### config.mk
export PLATFORM = ihp-sg13g2
export DESIGN_NAME = evt2_source_arbiter
export DESIGN_NICKNAME = d
export VERILOG_FILES = /design/src/rtl/evt2_source_arbiter.sv
export SDC_FILE = /design/constraint.sdc
export NUM_CORES = 1
export LEC_CHECK = 0
export ABC_AREA = 1
export BUFFER_PORTS_ARGS = -buffer_cell sg13g2_buf_2
export CAP_MARGIN = 20
export CORE_MARGIN = 20
export CORE_UTILIZATION = 55
export DETAILED_ROUTE_END_ITERATION = 7
export PLACE_DENSITY = 0.8
export SLEW_MARGIN = 40
export SYNTH_ARGS = -nofsm -noshare
export SYNTH_HDL_FRONTEND = slang
export SYNTH_SLANG_ARGS = --single-unit
### constraint.sdc
create_clock -name clk -period 2.5 [get_ports clk]
set_input_delay 0.375 -clock clk [delete_from_list [all_inputs] [get_ports clk]]
set_output_delay 0.375 -clock clk [all_outputs]
set_load 0.05 [all_outputs]
### src/rtl/evt2_source_arbiter.sv
// Two-source arbiter in front of the EVT 2.0 decoder. It keeps a TIME_HIGH shadow for each
// source and re-injects it when the decoder's timestamp context changes to the other source.
module evt2_source_arbiter #(
  parameter int BURST_MAX = 16
) (
  input  logic        clk,
  input  logic        rst_n,
  input  logic [1:0]  cfg_mode,
  input  logic [31:0] s0_data,
  input  logic        s0_valid,
  output logic        s0_ready,
  input  logic [31:0] s1_data,
  input  logic        s1_valid,
  output logic        s1_ready,
  output logic [31:0] m_data,
  output logic        m_valid,
  input  logic        m_ready,
  output logic        active_src,
  output logic        grant_active,
  output logic [15:0] inject_count
);

  localparam int CW = $clog2(BURST_MAX + 1);

  typedef enum logic [1:0] {ST_IDLE, ST_INJECT, ST_GRANT} state_e;

  state_e             state_q, state_d;
  logic               active_src_q, active_src_d;
  logic               last_grant_q, last_grant_d;
  logic [CW-1:0]      burst_cnt_q, burst_cnt_d;
  logic [1:0][27:0]   th_q, th_d;
  logic [1:0]         th_seen_q, th_seen_d;
  logic               ctx_valid_q, ctx_valid_d;
  logic               ctx_src_q, ctx_src_d;
  logic [15:0]        inject_count_q, inject_count_d;

  logic        elig0, elig1, req0, req1, win;
  logic [31:0] sel_data;
  logic        sel_valid;

  always_comb begin
    state_d        = state_q;
    active_src_d   = active_src_q;
    last_grant_d   = last_grant_q;
    burst_cnt_d    = burst_cnt_q;
    th_d           = th_q;
    th_seen_d      = th_seen_q;
    ctx_valid_d    = ctx_valid_q;
    ctx_src_d      = ctx_src_q;
    inject_count_d = inject_count_q;
    m_valid        = 1'b0;
    m_data         = 32'h0;
    s0_ready       = 1'b0;
    s1_ready       = 1'b0;
    win            = 1'b0;

    elig0     = (cfg_mode == 2'b00) || (cfg_mode == 2'b10);
    elig1     = (cfg_mode == 2'b01) || (cfg_mode == 2'b10);
    req0      = elig0 & s0_valid;
    req1      = elig1 & s1_valid;
    sel_data  = active_src_q ? s1_data : s0_data;
    sel_valid = active_src_q ? s1_valid : s0_valid;

    case (state_q)
      ST_IDLE: begin
        if (req0 || req1) begin
          win          = (req0 && req1) ? ~last_grant_q : req1;
          active_src_d = win;
          last_grant_d = win;
          burst_cnt_d  = '0;
          if (th_seen_q[win] && !(ctx_valid_q && (ctx_src_q == win))) begin
            state_d = ST_INJECT;
          end else begin
            state_d     = ST_GRANT;
            ctx_valid_d = 1'b1;
            ctx_src_d   = win;
          end
        end
      end
      ST_INJECT: begin
        m_valid = 1'b1;
        m_data  = {4'h8, th_q[active_src_q]};
        if (m_ready) begin
          ctx_valid_d = 1'b1;
          ctx_src_d   = active_src_q;
          if (inject_count_q != 16'hFFFF) inject_count_d = inject_count_q + 16'd1;
          state_d = ST_GRANT;
        end
      end
      ST_GRANT: begin
        m_valid  = sel_valid;
        m_data   = sel_data;
        s0_ready = ~active_src_q & m_ready & s0_valid;
        s1_ready = active_src_q & m_ready & s1_valid;
        if (sel_valid && m_ready) begin
          if (sel_data[31:28] == 4'h8) begin
            th_d[active_src_q]      = sel_data[27:0];
            th_seen_d[active_src_q] = 1'b1;
          end
          burst_cnt_d = burst_cnt_q + 1'b1;
          if (burst_cnt_q == CW'(BURST_MAX - 1)) state_d = ST_IDLE;
        end else if (!sel_valid) begin
          state_d = ST_IDLE;
        end
      end
      default: state_d = ST_IDLE;
    endcase

    // A reset cycle must not hand a word to the decoder or pop one from a source.
    if (!rst_n) begin
      m_valid  = 1'b0;
      s0_ready = 1'b0;
      s1_ready = 1'b0;
    end
  end

  always_ff @(posedge clk) begin
    if (!rst_n) begin
      state_q        <= ST_IDLE;
      active_src_q   <= 1'b0;
      last_grant_q   <= 1'b1;
      burst_cnt_q    <= '0;
      th_q           <= '0;
      th_seen_q      <= 2'b00;
      ctx_valid_q    <= 1'b0;
      ctx_src_q      <= 1'b0;
      inject_count_q <= 16'h0;
    end else begin
      state_q        <= state_d;
      active_src_q   <= active_src_d;
      last_grant_q   <= last_grant_d;
      burst_cnt_q    <= burst_cnt_d;
      th_q           <= th_d;
      th_seen_q      <= th_seen_d;
      ctx_valid_q    <= ctx_valid_d;
      ctx_src_q      <= ctx_src_d;
      inject_count_q <= inject_count_d;
    end
  end

  assign active_src   = active_src_q;
  assign grant_active = (state_q != ST_IDLE);
  assign inject_count = inject_count_q;

endmodule

## After elaboration in Yosys (flattened, before gate mapping)

Index checks and enable logic that the tools add are counted.

- Add/subtract/negate cells: 2
- $lt $le $gt $ge: 3
- Eq/ne operators: 14
- Mux-type cells: 37
- Bitwise logic cells: 9
- Reductions and logical operators: 20

Operators by type and width:

| operator | number |
|---|---|
| two-way mux 28 bit | 3 |
| case mux 32 bit (2 select lines) | 1 |
| bitwise mux 56 bit | 1 |
| two-way mux 32 bit | 1 |
| demux 28 bit (select 1 bit) | 1 |
| adder 16 x 1 -> 16 bit, second input constant | 1 |
| two-way mux 1 bit | 16 |
| != test 16 bit, second input constant | 1 |
| two-way mux 2 bit | 6 |
| two-way mux 5 bit | 2 |
| case mux 5 bit (2 select lines) | 1 |
| AND reduction 3 bit | 3 |
| != test 2 bit, second input constant | 4 |
| AND reduction 4 bit | 2 |
| AND 1 bit | 6 |
| != test 3 bit, second input constant | 2 |
| case mux 1 bit (2 select lines) | 3 |
| case mux 2 bit (3 select lines) | 1 |
| nonzero test 2 bit | 3 |
| adder 5 x 1 -> 5 bit, second input constant | 1 |
| equality test 5 x 4 -> 1 bit, second input constant | 1 |
| logical AND 1 bit | 5 |
| equality test 2 x 1 -> 1 bit, second input constant | 2 |
| equality test 2 bit, second input constant | 2 |
| 11 further kinds | 16 |

- Flip-flop bits (word level): 85
- Output and inout bits: 53
- Logic and storage cells: 95

## Longest topological paths before layout

Gate-level depths: netlist of the first run.

- Word-level depth: 12
- Mapped depth: 12

## Worst setup path after synthesis of the first run

Ideal clock, no wire load.

- Path kind: reg2out
- Start: reg active_src_q (netlist: active_src)
- End: out m_data[17]
- Arrival: 1.293 ns
- Data required time: 2.125 ns
- Path slack: 0.832 ns
- Stages on the path, launching flop included: 8
- Path buffers: 3
- Cell sequence: dfrbpq_1 > buf_2 > inv_1 > buf_1 > buf_1 > a21oi_1 > o21ai_1 > o21ai_1

- Word-level cells in the longest chain between the ends: 3
- Elaborated cells between the ends (all ways): 4

Ends and longest elaborated chain:

| item | RTL line | source |
|---|---|---|
| start, declared | 28 | `logic active_src_q, active_src_d;` |
| start signal, assigned | 130 | `active_src_q <= active_src_d;` |
| two-way mux 28 bit (implied by the code) (2 in a row) | 82 | `m_data = {4'h8, th_q[active_src_q]};` |
| case mux 32 bit (2 select lines) * | 64 | `case (state_q)` |
| end, declared | 15 | `output logic [31:0] m_data,` |

Mark *: on every way between the ends. The rest lies on a longest branch, timed or not. The select of a mux whose other input is x is not followed.

## Worst setup path in the final report of the first run

- Start: reg active_src_q (netlist: active_src)
- End: out m_data[11]

The elaborated chain is that of the path after synthesis.

==> results of run 1 <==
[through the flow]
stage                util  setup slack [ns]  cells  hold slack [ns]
global placement    0.683             0.667    912            0.276
detailed placement  0.683             0.527    912            0.281
global route        0.711             0.236    940            0.299
finish              0.711             0.400    940            0.290
CTS                 0.711             0.360    940            0.291
floorplan               -             0.832    769            0.267
[tightest hold or removal path, stage by stage (launching register included)]
cell and delay [ns]:
dfrbpq_1 0.18, inv_1 0.03, a21oi_1 0.05
[area by class of cell]
class	count	area, µm²
clock buffer	17	392
inverter	119	650
tie	85	617
sequential	85	4160
fill	808	4600
multi-input combinational	435	3840
timing repair buffer	188	1600
clock inverter	11	59.9
[per-layer routing]
layer | GRT usage | up-vias
Metal1 | - | 2675
Metal2 | 0.244 | 2158
Metal3 | 0.135 | 78
Metal4 | 0 | 0
Metal5 | 0 | -
[cell families (layout without fill, tap and decap cells)]
| family | after synthesis | in the layout |
|---|---|---|
| AO/OA/AOI/OAI | 238 | 238 |
| XOR/XNOR | 6 | 6 |
| buffers and inverters | 164 | 335 |
| flip-flops | 85 | 85 |
| other | 1 | 85 |
| AND/OR/NAND/NOR | 191 | 191 |
[cells in the mapped netlist, drive strengths merged]
| cell | instances |
|---|---|
| nor2b | 3 |
| and2 | 1 |
| nand2b | 60 |
| xor2 | 1 |
| o21ai | 124 |
| nand4 | 2 |
| buf | 45 |
| dfrbpq | 85 |
| nand2 | 36 |
| nand3 | 18 |
| a22oi | 1 |
| xnor2 | 5 |
| tiehi | 1 |
| a21oi | 112 |
| nor3 | 9 |
| nor2 | 61 |
| a21o | 1 |
| nor4 | 1 |
| inv | 119 |
[flip-flops by register name, summed over array words and instances (netlist names)]
signal,flops
ctx_valid_q,1
th_seen_q,2
active_src,1
burst_cnt_q,5
last_grant_q,1
inject_count,16
ctx_src_q,1
th_q,56
state_q,2
[how the worst min path moves through the flow]
stage                                     start                           to  slack [ns]  cells past startpoint
CTS                       th_q[37]$_SDFFE_PN0P_        th_q[37]$_SDFFE_PN0P_        0.29                      2
floorplan           burst_cnt_q[1]$_SDFFE_PN0P_  burst_cnt_q[1]$_SDFFE_PN0P_        0.27                      2
global route              th_q[37]$_SDFFE_PN0P_        th_q[37]$_SDFFE_PN0P_        0.30                      2
finish                    th_q[37]$_SDFFE_PN0P_        th_q[37]$_SDFFE_PN0P_        0.29                      2
global placement          th_q[47]$_SDFFE_PN0P_        th_q[47]$_SDFFE_PN0P_        0.28                      2
detailed placement        th_q[37]$_SDFFE_PN0P_        th_q[37]$_SDFFE_PN0P_        0.28                      2
[power by group through the flow]
stage                     sequential [mW]  combinational, mW  clock [mW]
after detailed placement             1.91              0.613           0
final                                1.89              0.614       0.847
after global routing                 1.89              0.671       0.916
after global placement               1.90              0.600           0
after floorplan                      1.92              0.406           0
after CTS                            1.89              0.615       0.866
==> flow_metrics.env, run 1 <==
export IMPL_startpoint_type="register"
export IMPL_detail_route_antenna_nets=0
export IMPL_fin_area_um2=11300
export IMPL_finalCritPeriodShare=0.840
export IMPL_synthSimpleGateAreaFrac=0.176
export IMPL_crit_buf_inv=6
export IMPL_synthXorXnorAreaFrac=0.00965
export IMPL_ys_warn_count=1
export IMPL_outcome="finished with violations"
export IMPL_syn_instance_count=685
export IMPL_switching_power_mw=0.795
export IMPL_post_drt_wl_per_cell_um=20.2
export IMPL_grt_pass1_wl_mm=30.5
export IMPL_path_class="reg2out"
export IMPL_place_congestion=0.585
export IMPL_power_frac_comb=0.183
export IMPL_placed_cell_area_um2=10900
export IMPL_io_pins=124
export IMPL_worstPathRequired_ns=2.12
export IMPL_synth_top_area_cell="dfrbpq_1"
export IMPL_power_mw=3.35
export IMPL_ys_seq_area_frac=0.462
export IMPL_grt_max_degree=17
export IMPL_netlist_top_cells_area="dfrbpq_1 46%, o21ai_1 12%, a21oi_1 11%, inv_1 7.1%, nand2b_1 6.0%"
export IMPL_startpoint="active_src$_SDFFE_PN0P_"
export IMPL_cp_depth=9
export IMPL_swShare=0.238
export IMPL_power_density_nw_per_um2=296
export IMPL_drt_iter0_drc=233
export IMPL_dr_pass1_iters=4
export IMPL_fmax_ghz=0.476
export IMPL_p_clk_frac=0.253
export IMPL_row_count=33
export IMPL_cts_setup_buffers=0
export IMPL_track_usage=0.0913
export IMPL_htreeDepth=4
export IMPL_crit_end="m_data[11]"
export IMPL_cp_end_kind="output port"
export IMPL_wl_metal2_mm=10.7
export IMPL_grt_overflow_total=0
export IMPL_crit_family="buffers and inverters"
export IMPL_core_um2=15900
export IMPL_dp_hpwl_mm=15.6
export IMPL_root_buffer="buf_4"
export IMPL_nets=1002
export IMPL_leakage_nw=342
export IMPL_synth_compound_area_share=0.240
export IMPL_clk_pin_slew_ns=0.04
export IMPL_cts_max_path_buffers=2
export IMPL_ff2ff_setup_slack_ns=0.49
export IMPL_internal_power_mw=2.55
export IMPL_fin_setup_tns_ns=0
export IMPL_worstSkewPairLatency_ns=0.33
export IMPL_share_seq_of_total_power=0.563
export IMPL_clock_sinks=85
export IMPL_hold_violations=0
export IMPL_antenna_found_initial=0
export IMPL_most_common_layout_cells="129 x inv_1, 124 x o21ai_1, 124 x buf_2"
export IMPL_ys_ff_latch=85
export IMPL_io_buffer_count=123
export IMPL_vias_per_cell=5.22
export IMPL_routed_wl_mm=19.0
export IMPL_r2r_end="inject_count[6]$_SDFFE_PN0P_"
export IMPL_drive_gt1_frac=0.157
export IMPL_violations="max-fanout violations"
export IMPL_numCtsBuffers=17
export IMPL_path_max_fanout=8
export IMPL_ctsResizeCount=0
export IMPL_regToRegStartpoint="inject_count[0]$_SDFFE_PN0P_"
export IMPL_rsz0062_at_grt="no"
export IMPL_fp_dieW_um=168
export IMPL_wl_metal4_um=414
export IMPL_crit_top_cell="buf_1"
export IMPL_floorplan_initialDensity=0.566
export IMPL_vias=4911
export IMPL_grt_pass1_vias=4939
export IMPL_synth_distinct_cells=25
export IMPL_worstPathCellList="inv_1 -> buf_1 -> buf_1 -> buf_1 -> buf_1 -> a21oi_1 -> o21ai_1 -> o21ai_1 -> buf_2"
export IMPL_drv_fanout=1
export IMPL_slowest_delay_ns=0.20
export IMPL_cts_hold_buf=0
export IMPL_mostFrequentLayoutCell="inv_1"
export IMPL_die_area_um2=28200
export IMPL_slowest_stage="buf_1"
export IMPL_fp_dieH_um=168
export IMPL_cp_arrival_ns=1.72
export IMPL_cts_tree="done"
export IMPL_syn_to_final_growth_pct=25.5
export IMPL_period_needed_ns=2.10
export IMPL_hp_class="reg2reg"
export IMPL_synth_area_um2=9020
export IMPL_maxSlewViolCount=0
export IMPL_setup_viol=0
export IMPL_synth_area_mux_share=0
export IMPL_n_antenna_cell=0
export IMPL_avgSynthCellArea_um2=13.2
export IMPL_yosys_area_top_type_share=0.462
export IMPL_routed_top_layer="Metal4"
export IMPL_synth_comb_area_leader="compound AO/OA/AOI/OAI gates"
export IMPL_maxCapViolCount=0
export IMPL_max_slew_margin_rel=0.857
export IMPL_drc=0
export IMPL_r2r_cells=12
export IMPL_dr_wl_metal3_mm=7.82
export IMPL_vdd_drop_max_mv=2.94
export IMPL_taps=0
export IMPL_timing_clock_skew_ns=0.00436
export IMPL_worst_pin_slew_ns=0.358
Power figures use the tool's default switching activity.
==> run 2: changes to the inputs <==
Clock period 2.5 ns to 2.12 ns, I/O delays scaled along.
==> run 2 against run 1 <==
The run still ends with max-fanout violations unresolved; die area unchanged; clock power grew 19%; final area up 0.32%; critical path depth shrank 1; largest cell class unchanged; sequential share of layout area fell by 0.12 points; worst setup slack lost 0.22 ns; combinational power increased by 19%; hold slack got worse by 0.11 ns; non-clock buffer count grew 3; register-to-register slack worse by 0.22 ns; clock skew rose by 0.0014 ns.
==> flow_metrics.env, run 2 (same netlist as run 1, synthesis figures left out) <==
export IMPL_cts_max_path_buffers=2
export IMPL_power_mw=3.97
export IMPL_hp_class="in2reg"
export IMPL_vias_per_cell=5.26
export IMPL_die_area_um2=28200
export IMPL_track_usage=0.0912
export IMPL_detail_route_antenna_nets=0
export IMPL_floorplan_initialDensity=0.566
export IMPL_cp_arrival_ns=1.62
export IMPL_grt_pass1_wl_mm=30.1
export IMPL_fmax_ghz=0.517
export IMPL_power_frac_comb=0.184
export IMPL_routed_wl_mm=18.9
export IMPL_switching_power_mw=0.953
export IMPL_timing_clock_skew_ns=0.00576
export IMPL_finalCritPeriodShare=0.913
export IMPL_fp_dieW_um=168
export IMPL_drt_iter0_drc=195
export IMPL_startpoint_type="register"
export IMPL_numCtsBuffers=17
export IMPL_n_antenna_cell=0
export IMPL_mostFrequentLayoutCell="buf_2"
export IMPL_rsz0062_at_grt="no"
export IMPL_max_slew_margin_rel=0.879
export IMPL_fp_dieH_um=168
export IMPL_cts_setup_buffers=0
export IMPL_cts_tree="done"
export IMPL_ctsResizeCount=1
export IMPL_place_congestion=0.583
export IMPL_worst_pin_slew_ns=0.303
export IMPL_htreeDepth=4
export IMPL_fin_ws_ns=0.185
export IMPL_io_buffer_count=123
export IMPL_slowest_delay_ns=0.24
export IMPL_taps=0
export IMPL_hold_violations=0
export IMPL_dp_hpwl_mm=15.3
export IMPL_syn_to_final_growth_pct=25.9
export IMPL_period_needed_ns=1.94
export IMPL_wl_metal2_mm=10.7
export IMPL_root_buffer="buf_4"
export IMPL_internal_power_mw=3.01
export IMPL_violations="max-fanout violations"
export IMPL_largest_register="th_q"
export IMPL_vdd_drop_max_mv=20.4
export IMPL_outcome="finished with violations"
export IMPL_multi_input_area_um2=3840
export IMPL_worstPathRequired_ns=1.80
export IMPL_clk_pin_slew_ns=0.04
export IMPL_power_density_nw_per_um2=349
export IMPL_dr_pass1_iters=4
export IMPL_share_seq_of_total_power=0.561
export IMPL_final_util=0.713
export IMPL_row_count=33
export IMPL_maxSlewViolCount=0
export IMPL_path_max_fanout=8
export IMPL_whs_ns=0.185
export IMPL_antenna_found_initial=0
export IMPL_grt_pass1_vias=4943
export IMPL_drive_gt1_frac=0.165
export IMPL_cts_hold_buf=0
export IMPL_p_clk_frac=0.255
export IMPL_core_um2=15900
export IMPL_swShare=0.240
export IMPL_worstSkewPairLatency_ns=0.33
export IMPL_worstPathCellList="inv_1 -> buf_2 -> buf_1 -> buf_1 -> a21oi_1 -> o21ai_1 -> o21ai_1 -> buf_2"
export IMPL_most_common_layout_cells="132 x buf_2, 129 x inv_1, 124 x o21ai_1"
export IMPL_nets=1005
export IMPL_post_drt_wl_per_cell_um=20.0
export IMPL_leakage_nw=339
export IMPL_grt_overflow_total=0
export IMPL_fillers=813
export IMPL_drv_fanout=1
export IMPL_dr_wl_metal3_mm=7.79
export IMPL_fin_setup_tns_ns=0
export IMPL_maxCapViolCount=0
export IMPL_slowest_stage="dfrbpq_1"
export IMPL_io_pins=124
export IMPL_grt_max_degree=17
export IMPL_vias=4961
export IMPL_largest_reg_flops=56
export IMPL_clock_sinks=85
export IMPL_setup_viol=0
export IMPL_cp_end_kind="output port"
export IMPL_drc=0
export IMPL_path_class="reg2out"
export IMPL_wl_metal4_um=412
export IMPL_place_ws_ns=0.296
export IMPL_seq_area_um2=4160
-- run 2: cell types whose count changed in the layout (fill, tap and decap cells not counted) --
| cell | change |
|---|---|
| buf_2 | +8 |
| buf_1 | -5 |
-- run 2: final timing paths --
path	startpoint	endpoint	slack [ns]	cells past startpoint
worst max-delay path	active_src$_SDFFE_PN0P_	m_data[11]	0.18	8
worst min-delay path	rst_n	inject_count[4]$_SDFFE_PN0P_	0.18	3
worst max register to register	inject_count[0]$_SDFFE_PN0P_	inject_count[1]$_SDFFE_PN0P_	0.27	12
worst min register to register	th_q[39]$_SDFFE_PN0P_	th_q[39]$_SDFFE_PN0P_	0.29	2
-- run 2: worst max-delay path, delay by kind of cell (launching register included) --
kind	cells	cell delay, ns
flip-flops	1	0.24
buffers and inverters	5	0.81
AO/OA/AOI/OAI	3	0.22
-- run 2: per-stage QoR --
step | area, µm² | cells
global placement | 10900 | 915
CTS | 11300 | 943
global route | 11400 | 943
detailed placement | 10900 | 915
finish | 11400 | 943
floorplan | 9630 | 769
-- run 2: layout make-up --
type,instances,area share
tie,85,0.0543
timing repair buffer,191,0.144
clock buffer,17,0.0345
multi-input combinational,435,0.338
clock inverter,11,0.00527
sequential,85,0.367
inverter,119,0.0572
-- run 2: power groups by stage --
stage | combinational [mW] | clock (mW) | sequential [mW]
after floorplan | 0.478 | 0 | 2.26
after detailed placement | 0.720 | 0 | 2.25
after global routing | 0.797 | 1.09 | 2.23
after global placement | 0.703 | 0 | 2.25
after CTS | 0.725 | 1.03 | 2.22
final | 0.731 | 1.01 | 2.23
-- run 2: layer usage --
layer / global-route usage / vias up / part of all wire
Metal4: 0.00129 / 0 / 0.022
Metal2: 0.243 / 2175 / 0.57
Metal1: - / 2686 / -
Metal3: 0.134 / 100 / 0.41
Metal5: 0 / - / 0
